--- config.mk ---
export PLATFORM = ihp-sg13g2
export DESIGN_NAME = mac_array
export DESIGN_NICKNAME = d
export VERILOG_FILES = /design/src/rtl/mac_pkg.sv /design/src/rtl/mac_adder_tree.sv /design/src/rtl/mac_array.sv
export SDC_FILE = /design/constraint.sdc
export NUM_CORES = 1
export LEC_CHECK = 0
export BUFFER_PORTS_ARGS = -buffer_cell sg13g2_buf_4
export CORE_UTILIZATION = 25
export CTS_CLUSTER_DIAMETER = 200
export CTS_CLUSTER_SIZE = 8
export DETAILED_ROUTE_END_ITERATION = 8
export GPL_TIMING_DRIVEN = 1
export SLEW_MARGIN = 40
export SYNTH_ARGS = -nofsm -noshare
export SYNTH_HDL_FRONTEND = slang
export SYNTH_HIERARCHICAL = 1
export SYNTH_SLANG_ARGS = --single-unit
--- constraint.sdc ---
create_clock -name clk -period 7.05 [get_ports clk]
set_input_delay 1.41 -clock clk [delete_from_list [all_inputs] [get_ports clk]]
set_output_delay 1.41 -clock clk [all_outputs]
set_load 0.02 [all_outputs]
--- src/rtl/mac_pkg.sv ---
// Shared widths, saturation limits and pipeline tag type for the multi-lane MAC.
package mac_pkg;

    typedef struct packed {
        logic vld;
        logic eof;
    } beat_tag_t;

    function automatic int prod_width(input int aw, input int bw);
        return aw + bw;
    endfunction

    function automatic int tree_width(input int aw, input int bw, input int n);
        return aw + bw + $clog2(n);
    endfunction

    // Limits are returned in 64 bits; callers keep the low OUT_WIDTH bits.
    function automatic logic [63:0] sat_max(input int ow);
        return (64'd1 << (ow - 1)) - 64'd1;
    endfunction

    function automatic logic [63:0] sat_min(input int ow);
        return ~sat_max(ow);
    endfunction

endpackage

--- src/rtl/mac_adder_tree.sv ---
// Combinational signed reduction: one pairwise level per instance, recursing until one operand remains.
module mac_adder_tree #(
    parameter int N_OPS = 4,
    parameter int IN_W  = 16,
    parameter int OUT_W = IN_W + $clog2(N_OPS)
) (
    input  logic [N_OPS*IN_W-1:0] i_ops,
    output logic [OUT_W-1:0]      o_sum
);

    generate
        if (N_OPS == 1) begin : g_leaf
            if (OUT_W > IN_W) begin : g_ext
                assign o_sum = {{(OUT_W-IN_W){i_ops[IN_W-1]}}, i_ops};
            end else begin : g_trunc
                assign o_sum = i_ops[OUT_W-1:0];
            end
        end else begin : g_lvl
            localparam int N_NXT = (N_OPS + 1) / 2;
            logic [N_NXT*(IN_W+1)-1:0] w_nxt;

            for (genvar j = 0; j < N_NXT; j++) begin : g_node
                logic [IN_W-1:0] w_lo;
                assign w_lo = i_ops[2*j*IN_W +: IN_W];
                if (2*j + 1 < N_OPS) begin : g_pair
                    logic [IN_W-1:0] w_hi;
                    assign w_hi = i_ops[(2*j+1)*IN_W +: IN_W];
                    assign w_nxt[j*(IN_W+1) +: IN_W+1] = {w_lo[IN_W-1], w_lo} + {w_hi[IN_W-1], w_hi};
                end else begin : g_pass
                    // Odd operand rides up to the next level unchanged.
                    assign w_nxt[j*(IN_W+1) +: IN_W+1] = {w_lo[IN_W-1], w_lo};
                end
            end

            mac_adder_tree #(
                .N_OPS (N_NXT),
                .IN_W  (IN_W + 1),
                .OUT_W (OUT_W)
            ) u_nxt (
                .i_ops (w_nxt),
                .o_sum (o_sum)
            );
        end
    endgenerate

endmodule

--- src/rtl/mac_array.sv ---
// Multi-lane signed MAC: multiply, adder-tree reduce, then accumulate per frame.
// Three register stages; enable freezes the whole pipeline including outputs.
module mac_array
    import mac_pkg::*;
#(
    parameter int N_LANES   = 4,
    parameter int A_WIDTH   = 8,
    parameter int B_WIDTH   = 8,
    parameter int OUT_WIDTH = 20,
    parameter int SATURATE  = 0
) (
    input  logic                          clk,
    input  logic                          reset,
    input  logic                          enable,
    input  logic                          valid_in,
    input  logic                          eof,
    input  logic [N_LANES*A_WIDTH-1:0]    a,
    input  logic [N_LANES*B_WIDTH-1:0]    b,
    output logic signed [OUT_WIDTH-1:0]   result,
    output logic                          valid_out,
    output logic                          last_out,
    output logic                          ovf
);

    localparam int          PW        = prod_width(A_WIDTH, B_WIDTH);
    localparam logic [63:0] SAT_MAX64 = sat_max(OUT_WIDTH);
    localparam logic [63:0] SAT_MIN64 = sat_min(OUT_WIDTH);

    logic [N_LANES*PW-1:0]  w_prod;
    logic [N_LANES*PW-1:0]  r_prod;
    beat_tag_t              r_tag1;
    logic [OUT_WIDTH:0]     w_tree;
    logic [OUT_WIDTH:0]     r_tree;
    beat_tag_t              r_tag2;

    logic [OUT_WIDTH-1:0]   r_result;
    logic                   r_valid;
    logic                   r_last;
    logic                   r_ovf;
    logic                   r_first;

    logic [OUT_WIDTH:0]     w_base;
    logic [OUT_WIDTH:0]     w_sum;
    logic                   w_ovf;
    logic [OUT_WIDTH-1:0]   w_next;

    generate
        for (genvar i = 0; i < N_LANES; i++) begin : g_lane
            logic [PW-1:0] w_ax;
            logic [PW-1:0] w_bx;
            assign w_ax = {{B_WIDTH{a[i*A_WIDTH+A_WIDTH-1]}}, a[i*A_WIDTH +: A_WIDTH]};
            assign w_bx = {{A_WIDTH{b[i*B_WIDTH+B_WIDTH-1]}}, b[i*B_WIDTH +: B_WIDTH]};
            // Low PW bits of the extended product are the exact signed product.
            assign w_prod[i*PW +: PW] = w_ax * w_bx;
        end
    endgenerate

    mac_adder_tree #(
        .N_OPS (N_LANES),
        .IN_W  (PW),
        .OUT_W (OUT_WIDTH + 1)
    ) u_tree (
        .i_ops (r_prod),
        .o_sum (w_tree)
    );

    assign w_base = r_first ? '0 : {r_result[OUT_WIDTH-1], r_result};
    assign w_sum  = w_base + r_tree;
    assign w_ovf  = w_sum[OUT_WIDTH] ^ w_sum[OUT_WIDTH-1];

    always_comb begin
        w_next = w_sum[OUT_WIDTH-1:0];
        if (SATURATE != 0 && w_ovf) begin
            w_next = w_sum[OUT_WIDTH] ? SAT_MIN64[OUT_WIDTH-1:0] : SAT_MAX64[OUT_WIDTH-1:0];
        end
    end

    always_ff @(posedge clk or negedge reset) begin
        if (!reset) begin
            r_prod <= '0;
            r_tag1 <= '0;
            r_tree <= '0;
            r_tag2 <= '0;
        end else if (enable) begin
            r_prod <= w_prod;
            r_tag1 <= '{vld: valid_in, eof: valid_in & eof};
            r_tree <= w_tree;
            r_tag2 <= r_tag1;
        end
    end

    // Bubbles leave result, ovf and the frame-start flag untouched.
    always_ff @(posedge clk or negedge reset) begin
        if (!reset) begin
            r_result <= '0;
            r_valid  <= 1'b0;
            r_last   <= 1'b0;
            r_ovf    <= 1'b0;
            r_first  <= 1'b1;
        end else if (enable) begin
            r_valid <= r_tag2.vld;
            r_last  <= r_tag2.vld & r_tag2.eof;
            if (r_tag2.vld) begin
                r_result <= w_next;
                r_ovf    <= w_ovf | (r_ovf & ~r_first);
                r_first  <= r_tag2.eof;
            end
        end
    end

    assign result    = r_result;
    assign valid_out = r_valid;
    assign last_out  = r_last;
    assign ovf       = r_ovf;

endmodule

==> results.toml, run 1 <==
[routing]
drc_errors = 0
final_antenna_net_count = 0
wl_per_cell_um = 22.4
routed_via_density = 6.24
drtPass1Iterations = 5
vias = 21000
wl_mm = 75.4
drt-initial-drc-count = 971

[critical_path]
cp.arrival_ps = 4590
endpoint_kind = "flip-flop"
cp_top_family = "compound AO/OA/AOI/OAI gates"
critPathSlowestCell = "a221oi_1"
cp_common_cell = "xnor2_1"
start_kind = "input pin"
path_cells = "buf_4 -> buf_1 -> buf_1 -> and2_1 -> xnor2_1 -> o21ai_1 -> a221oi_1 -> xnor2_1 -> xnor2_1 -> xnor2_1 -> a22oi_1 -> nand4_1 -> o21ai_1 -> nand2_1 -> a221oi_1 -> a22oi_1 -> a21oi_1 -> a21oi_2 -> xnor2_1 -> mux2_1"
crit_required_ps = 7220
timing_worst_setup_path_type = "in2reg"
critPathMaxFanout = 8
crit_buf_inv = 3
max_stage_delay_ps = 440

[timing]
finalCriticalPeriod_ps = 4420
finalCritPeriodShare_pct = 62.7
setup_ws_ps = 2630
holdWs_ps = 298
fanout_violations = 1
setup_tns_ps = 0
hold_viol_final = 0
worst_pin_slew_ps = 485
fmax_mhz = 226
rsz0062_at_grt = "false"
setup_viol = 0
final_max_slew_viol_count = 0
relSlewSlack_pct = 80.7
skew_ps = 11.1

[global_route]
grt_use_total_pct = 5.22
antenna_found_initial = 0
grt_first_pass_wirelength_mm = 121
grt_pass1_vias = 20200
grt_max_degree = 17
overflow = 0

[clock_network]
clock_path_buffers = 3
cts_setup_buffers = 0
htree_num_levels = 5
clk_latency_ps = 290
cts_tree = "done"
path_clk_slew_ps = 20
cts-hold-fix-buffers = 0
cts_made_buffers = 49
ctsResizeCount = 0
cts_sinks = 113
clk_root_buffer_cell = "buf_16"

[die]
taps = 0
io_pins = 92
die_w_um = 427
fp-row-count = 103
die_h_um = 427
fp.dieArea_um2 = 182000
start_util_pct = 25.2
core-area_um2 = 152000

[power]
leakage_uw = 7.18
p_per_area_nw_per_um2 = 191
peakVddDrop_uv = 14300

[synth]
syn_area_um2 = 38300
yosysWarningCount = 6
synthCells = 3351
synth_cell_type_count = 38
yosys-top-cells-count = "451 x nand2_1, 416 x xnor2_1, 350 x o21ai_1"
synth.avg_cell_area_um2 = 11.4
ys_seq_area_share_pct = 14.4
synth-seq-cells = 113
yosysMostFrequentCell = "nand2_1"
ys.flop_type = "dfrbpq_1"
yosysTopAreaCell = "xnor2_1"
syn_nets = 3420
synth_area_leaders = "xnor2_1 16%, dfrbpq_1 14%, nand2_1 8.5%"
synth_top_area_share_pct = 15.8

[run]
maxCapViolations = 0

[finish]
layout-drive-gt1-share_pct = 5.11
diodes = 0
fin_util_pct = 26.3
final_net_count = 3425
area_growth_pct = 4.49

[run_status]
violations = "fanout limit"
status = "complete, but fails checks"

[placement]
port-buffer-count = 91
pre_cts_ws_ps = 2350
gp_routability_congestion = 0.458
hpwl_mm = 61.8

[min_path]
hp-class = "reg2reg"
## placed cells by master, fill, tap and decap left out, types with 49 or more instances in the layout
| cell | instances |
|---|---|
| a21oi_1 | 244 |
| buf_4 | 91 |
| nand2b_1 | 89 |
| a21o_1 | 79 |
| a221oi_1 | 59 |
| or2_1 | 63 |
| xor2_1 | 132 |
| nand2_1 | 451 |
| nor2b_1 | 49 |
| nand3_1 | 97 |
| nor2_1 | 289 |
| xnor2_1 | 416 |
| dfrbpq_1 | 113 |
| and2_1 | 98 |
| buf_16 | 49 |
| a22oi_1 | 88 |
| o21ai_1 | 350 |
| mux2_1 | 67 |
| buf_1 | 198 |
| inv_1 | 136 |
| nor3_1 | 58 |
## report_power, final
group / total (uW) / switching [uW] / internal, uW
Combinational: 4750 / 2720 / 2020
Sequential: 1570 / 263 / 1310
Clock: 1340 / 323 / 1010
## metal layers
layer | up-vias | global-route usage (%) | wire (um)
Metal2 | 9407 | 13.3 | 41900
Metal5 | - | 0 | 14
Metal4 | 5 | 0 | 1650
Metal3 | 355 | 8.11 | 31800
Metal1 | 11300 | - | -
## area by class of cell
| type | count | area, um2 |
|---|---|---|
| Clock buffer | 49 | 2220 |
| Clock inverter | 15 | 81.6 |
| Fill cell | 10700 | 112000 |
| Inverter | 122 | 666 |
| Multi-Input combinational cell | 2781 | 28800 |
| Sequential cell | 113 | 5540 |
| Timing Repair Buffer | 289 | 2760 |
## registers in the layout (all words and copies together) (netlist names)
signal	count
r_prod	64
r_tag1	2
r_tree	21
valid_out	1
r_tag2	2
ovf	1
last_out	1
r_first	1
result	20
## logic make-up (layout without fill, tap and decap cells)
kind of cell	Yosys count	count (layout)	synth area share (%)
compound gates	831	831	21.8
buf+inv	457	475	10.5
xor+xnor	548	548	20.8
simple gates	1335	1335	29.4
flops	113	113	14.4
mux	67	67	3.17
## through the flow
step	std cells	power [uW]	instance area, um2
global route	3369	8350	40100
CTS	3369	7700	40100
detailed placement	3305	6330	37800
global placement	3305	6230	37800
finish	3369	7660	40100
floorplan	3351	5650	38300
## worst min-delay path, stage by stage, from the launching register on
cell and delay, ps:
dfrbpq_1 180, inv_1 40, o21ai_1 50
## worst paths after layout
path	start	to	slack [ps]	depth (start not counted)
max	a[9]	r_prod[30]	2630	20
min	r_tag1[0]	r_tag1[0]	300	2
max reg2reg	r_prod[6]	r_tree[19]	3680	17
min reg2reg	r_tag1[0]	r_tag1[0]	300	2
max in group asynchronous	reset	r_prod[16]	4440	6
min in group asynchronous	reset	result[3]	1330	1
Power figures use the tool's default switching activity.
==> inputs of run 2 (changes only) <==
--- a/config.mk
+++ b/config.mk
@@ -5,6 +5,7 @@
 export SDC_FILE = /design/constraint.sdc
 export NUM_CORES = 1
 export LEC_CHECK = 0
+export ABC_AREA = 1
 export BUFFER_PORTS_ARGS = -buffer_cell sg13g2_buf_4
 export CORE_UTILIZATION = 25
 export CTS_CLUSTER_DIAMETER = 200
==> constraint.sdc (replaced) <==
create_clock -name clk -period 4 [get_ports clk]
set_input_delay 0.8 -clock clk [delete_from_list [all_inputs] [get_ports clk]]
set_output_delay 0.8 -clock clk [all_outputs]
set_load 0.02 [all_outputs]
==> results.toml, run 2 <==
[run_status]
status = "complete, but fails checks"
violations = "fanout limit"

[critical_path]
r2r_slack_ps = 1450
endpoint_kind = "flip-flop"
r2r_cells = 26
cp_common_cell = "nand2_2"
critPathMaxFanout = 8
timing.rr.end = "r_tree[20]"
timing_worst_setup_path_type = "in2reg"
cp_top_family = "simple AND/OR/NAND/NOR gates"
r2r-start = "r_prod[48]"
crit_required_ps = 4170
start_kind = "input pin"
critPathSlowestCell = "buf_1"
crit_buf_inv = 2
max_stage_delay_ps = 180
cp.arrival_ps = 3240

[die]
fp.dieArea_um2 = 150000
fp-row-count = 92
taps = 0
io_pins = 92
core-area_um2 = 123000
die_h_um = 388
start_util_pct = 25.4
die_w_um = 388

[routing]
wl_mm = 53.9
final_antenna_net_count = 0
drc_errors = 0
wl_per_cell_um = 19.1
drt-initial-drc-count = 550
routed_via_density = 5.35
drtPass1Iterations = 4
vias = 15100

[timing]
finalCritPeriodShare_pct = 76.8
holdWs_ps = 295
finalCriticalPeriod_ps = 3070
worst_pin_slew_ps = 262
skew_ps = 6.99
setup_tns_ps = 0
rsz0062_at_grt = "false"
setup_viol = 0
relSlewSlack_pct = 89.6
final_max_slew_viol_count = 0
fmax_mhz = 326
fanout_violations = 1
hold_viol_final = 0

[placement]
placed_cell_area_um2 = 31100
port-buffer-count = 91
gp_routability_congestion = 0.470
hpwl_mm = 46.1

[power]
p_clk_share_pct = 20.9
leakage_uw = 5.71
p_per_area_nw_per_um2 = 340
power.share.combinational_pct = 56.9
swShare_pct = 38.9
p_total_uw = 11300
seq_power_share_pct = 22.2
switchingPower_uw = 4410
power.internal_uw = 6930
peakVddDrop_uv = 12000

[min_path]
hp-class = "reg2reg"
hold_path_depth = 2
worstHoldEndpoint = "r_tag2[0]"
hp-start = "r_tag2[0]"

[synth]
synth-seq-cells = 113
ys.flop_type = "dfrbpq_1"
ys_seq_area_share_pct = 17.8
synth_compound_area_share_pct = 11.4
synth_top_area_share_pct = 18.1
syn_area_um2 = 31100
synth_comb_area_leader = "simple AND/OR/NAND/NOR gates"
synth.avg_cell_area_um2 = 11.5
yosys-top-cells-count = "523 x nand2_1, 387 x xnor2_1, 287 x nor2_1"
syn_nets = 2781
synth_area_leaders = "xnor2_1 18%, dfrbpq_1 18%, nand2_1 12%"
yosysTopAreaCell = "xnor2_1"
synth_xor_area_share_pct = 25.7
synth_cell_type_count = 33
yosys-mux-area-fraction_pct = 0.816
synthCells = 2712
yosysMostFrequentCell = "nand2_1"
synth-simple-area-share_pct = 33.2
yosysWarningCount = 6

[finish]
top_register = "r_prod"
multiInputGateArea_um2 = 22100
final_cell_mix = "523 x nand2_1, 387 x xnor2_1, 287 x nor2_1"
diodes = 0
layout-drive-gt1-share_pct = 10.7
area_growth_pct = 7.37
fin_util_pct = 27.3
stdcell_area_um2 = 33400
layout_commonest_cell = "nand2_1"
fillerInstances = 8600
final_net_count = 2876
final-seq-area_um2 = 5540
largest_register_ffs = 64

[run]
maxCapViolations = 0

[clock_network]
clk_latency_ps = 290
ctsResizeCount = 0
cts_sinks = 113
path_clk_slew_ps = 20
cts_setup_buffers = 0
cts-hold-fix-buffers = 0
clock_path_buffers = 3
htree_num_levels = 5
cts_made_buffers = 49
cts_tree = "done"
clk_root_buffer_cell = "buf_16"

[global_route]
grt_first_pass_wirelength_mm = 86.6
grt_use_total_pct = 4.62
overflow = 0
grt_max_degree = 17
grt_pass1_vias = 15100
antenna_found_initial = 0
==> run 2: worst max path at each step <==
stage / to / slack [ps] / from / cells past startpoint
5_1_grt: r_prod[62] / 640 / a[26] / 31
3_5_place_dp: r_prod[62] / 610 / a[26] / 31
2_1_floorplan: r_prod[62] / 1030 / a[27] / 30
3_3_place_gp: r_prod[62] / 690 / a[26] / 29
4_1_cts: r_prod[62] / 920 / a[26] / 31
6_report: r_prod[62] / 930 / a[26] / 29
==> run 2: layout make-up <==
cell class	instances	share of cell area (%)
Clock buffer	49	6.65
Sequential cell	113	16.6
Multi-Input combinational cell	2197	66.2
Clock inverter	15	0.244
Timing Repair Buffer	178	5.84
Inverter	268	4.46
==> run 2: worst reg2reg max path, stage delays in order, from the launching register on <==
cell      delay, ps
dfrbpq_1        210
nand2_2          80
o21ai_1         170
nand2_2          80
nand3_1          60
nand3_1         140
nand2_2          60
nand3_1         110
nand2_1          70
nand2_1          60
xor2_1          110
nand2_1          60
inv_1            50
nor2_1          120
nor2b_1         130
nand3_1         120
nand2_2          60
nand2_2          50
nand2_2          50
nand2_2          60
nand2_2          50
nand2_2          50
nand2_2          40
nand2_2          50
nand3_1          60
nand2_1         170
mux2_1          160
==> run 2: power groups by stage <==
stage	logic [uW]	registers [uW]	clock network [uW]
after global routing	7330	2580	2450
after CTS	6570	2540	2390
after global placement	6450	2540	0
after detailed placement	6550	2550	0
final	6460	2520	2370
after floorplan	5740	2480	0
==> run 2: kinds of logic (layout without fill, tap and decap cells) <==
kind of cell | Yosys count | count (layout)
flops | 113 | 113
buf+inv | 402 | 510
xor+xnor | 551 | 551
mux | 14 | 14
simple gates | 1262 | 1262
compound gates | 370 | 370
==> run 2: through the flow <==
stage	cells	setup WS (ps)
after floorplan	2712	1030
after global placement	2756	693
after detailed placement	2756	612
after CTS	2820	922
after global routing	2820	642
final	2820	928
==> run 2: per-layer routing <==
metal | wire length (um) | global-route usage, % | part of all wire [%] | up-vias
Metal3 | 23900 | 7.91 | 44 | 128
Metal5 | 0 | 0 | 0 | -
Metal4 | 786 | 0.0250 | 1.5 | 0
Metal2 | 29200 | 10.8 | 54 | 6338
Metal1 | - | - | - | 8635
==> inputs of run 3 (changes only) <==
==> constraint.sdc (replaced) <==
create_clock -name clk -period 2.54 [get_ports clk]
set_input_delay 0.508 -clock clk [delete_from_list [all_inputs] [get_ports clk]]
set_output_delay 0.508 -clock clk [all_outputs]
set_load 0.02 [all_outputs]
==> results.toml, run 3 (same netlist as run 2, synthesis figures left out) <==
[run]
maxCapViolations = 0

[finish]
diodes = 0
top_register = "r_prod"
final_net_count = 3661
final_cell_mix = "826 x buf_1, 477 x nand2_1, 387 x xnor2_1"
layout_commonest_cell = "buf_1"
layout-drive-gt1-share_pct = 12.1
area_growth_pct = 28.5
largest_register_ffs = 64

[timing]
setup_viol = 1
relSlewSlack_pct = 90.5
fmax_mhz = 394
hold_viol_final = 0
rsz0062_at_grt = "true"
finalCriticalPeriod_ps = 2540
skew_ps = 4.88
setup_ws_ps = -0.860
finalCritPeriodShare_pct = 100
holdWs_ps = 293
worst_pin_slew_ps = 238
fanout_violations = 1
final_max_slew_viol_count = 0

[critical_path]
crit_required_ps = 2700
r2r_cells = 25
cp_common_cell = "nand2_2"
r2r-start = "r_prod[49]"
critPathSlowestCell = "xnor2_1"
cp.arrival_ps = 2700
critPathMaxFanout = 4
start_kind = "input pin"
timing_worst_setup_path_type = "in2reg"
max_stage_delay_ps = 170
endpoint_kind = "flip-flop"
crit_start = "a[2]"

[min_path]
hp-start = "r_tag1[0]"
hp-class = "reg2reg"
hold_path_depth = 2

[power]
seq_power_share_pct = 20.2
power.share.combinational_pct = 61.1
p_clk_share_pct = 18.7
power.internal_uw = 12100
p_per_area_nw_per_um2 = 495
switchingPower_uw = 7650
leakage_uw = 5.36
swShare_pct = 38.7
peakVddDrop_uv = 20000
p_total_uw = 19800

[global_route]
antenna_found_initial = 0
grt_use_total_pct = 5.15
grt_max_degree = 17
grt_first_pass_wirelength_mm = 97.6
overflow = 0
grt_pass1_vias = 17200

[routing]
drc_errors = 0
wl_per_cell_um = 16.8
drt-initial-drc-count = 681
routed_via_density = 4.88
wl_mm = 60.7
vias = 17600
final_antenna_net_count = 0
drtPass1Iterations = 4

[clock_network]
cts-hold-fix-buffers = 0
cts_made_buffers = 49
clk_latency_ps = 290
cts_tree = "done"
clk_root_buffer_cell = "buf_16"
path_clk_slew_ps = 20
htree_num_levels = 5
clock_path_buffers = 3
cts_sinks = 113

[die]
die_h_um = 388
start_util_pct = 25.4
fp.dieArea_um2 = 150000
core-area_um2 = 123000
io_pins = 92
fp-row-count = 92
die_w_um = 388
taps = 0

[run_status]
violations = "fanout limit, setup timing"
status = "complete, but fails checks"

[placement]
port-buffer-count = 91
gp_routability_congestion = 0.466
hpwl_mm = 51.9
==> run 3: per-layer routing <==
layer / wire length, um / part of all wire, % / global-route usage (%)
Metal2: 34200 / 56 / 12.5
Metal3: 24900 / 41 / 8.36
Metal4: 1520 / 2.5 / 0.0944
Metal5: 19 / 0.031 / 0
==> run 3: final timing paths <==
check	to	slack, ps
max	r_prod[13]	-0.9
min reg2reg	r_tag1[0]	290
min in group asynchronous	r_tag1[1]	430
min	r_tag1[0]	290
max reg2reg	r_tree[20]	130
max in group asynchronous	result[14]	1410
==> run 3: stage by stage <==
stage               instances  worst slack, ps  util [%]  instance area (um2)  TNS (ps)
floorplan                2712            -64.6         -                31400      -269
global placement         3453             -203      29.8                36500     -3070
detailed placement       3453             -266      29.8                36500     -4580
CTS                      3517             6.05      31.7                38800         0
global route             3605             -272      32.6                40000     -3250
finish                   3605           -0.860      32.6                40000    -0.860
==> run 3: cell type report <==
cell class,count,area [um2]
clock inverter,15,81.6
fill,8385,82500
timing repair buffer,963,8160
sequential,113,5560
clock buffer,49,2220
inverter,268,1540
multi-input combinational,2197,22400
==> run 3: worst max-delay path: cells and delay by family <==
family	cells	cell delay, ps
compound gates	2	200
xor+xnor	2	260
buf+inv	12	810
simple gates	18	900
==> run 3: repair_timing <==
item                       4_1_cts  5_1_grt
setup endpoints to repair        0       33
setup buffers                    0       91
resized for setup                0       99
==> run 3: power groups by stage <==
stage	registers [uW]	logic, uW	clock network (uW)
after global placement	4020	11200	0
after floorplan	3900	9070	0
after detailed placement	4020	11400	0
after CTS	4010	11500	3720
final	3990	12100	3700
after global routing	4090	13600	3820
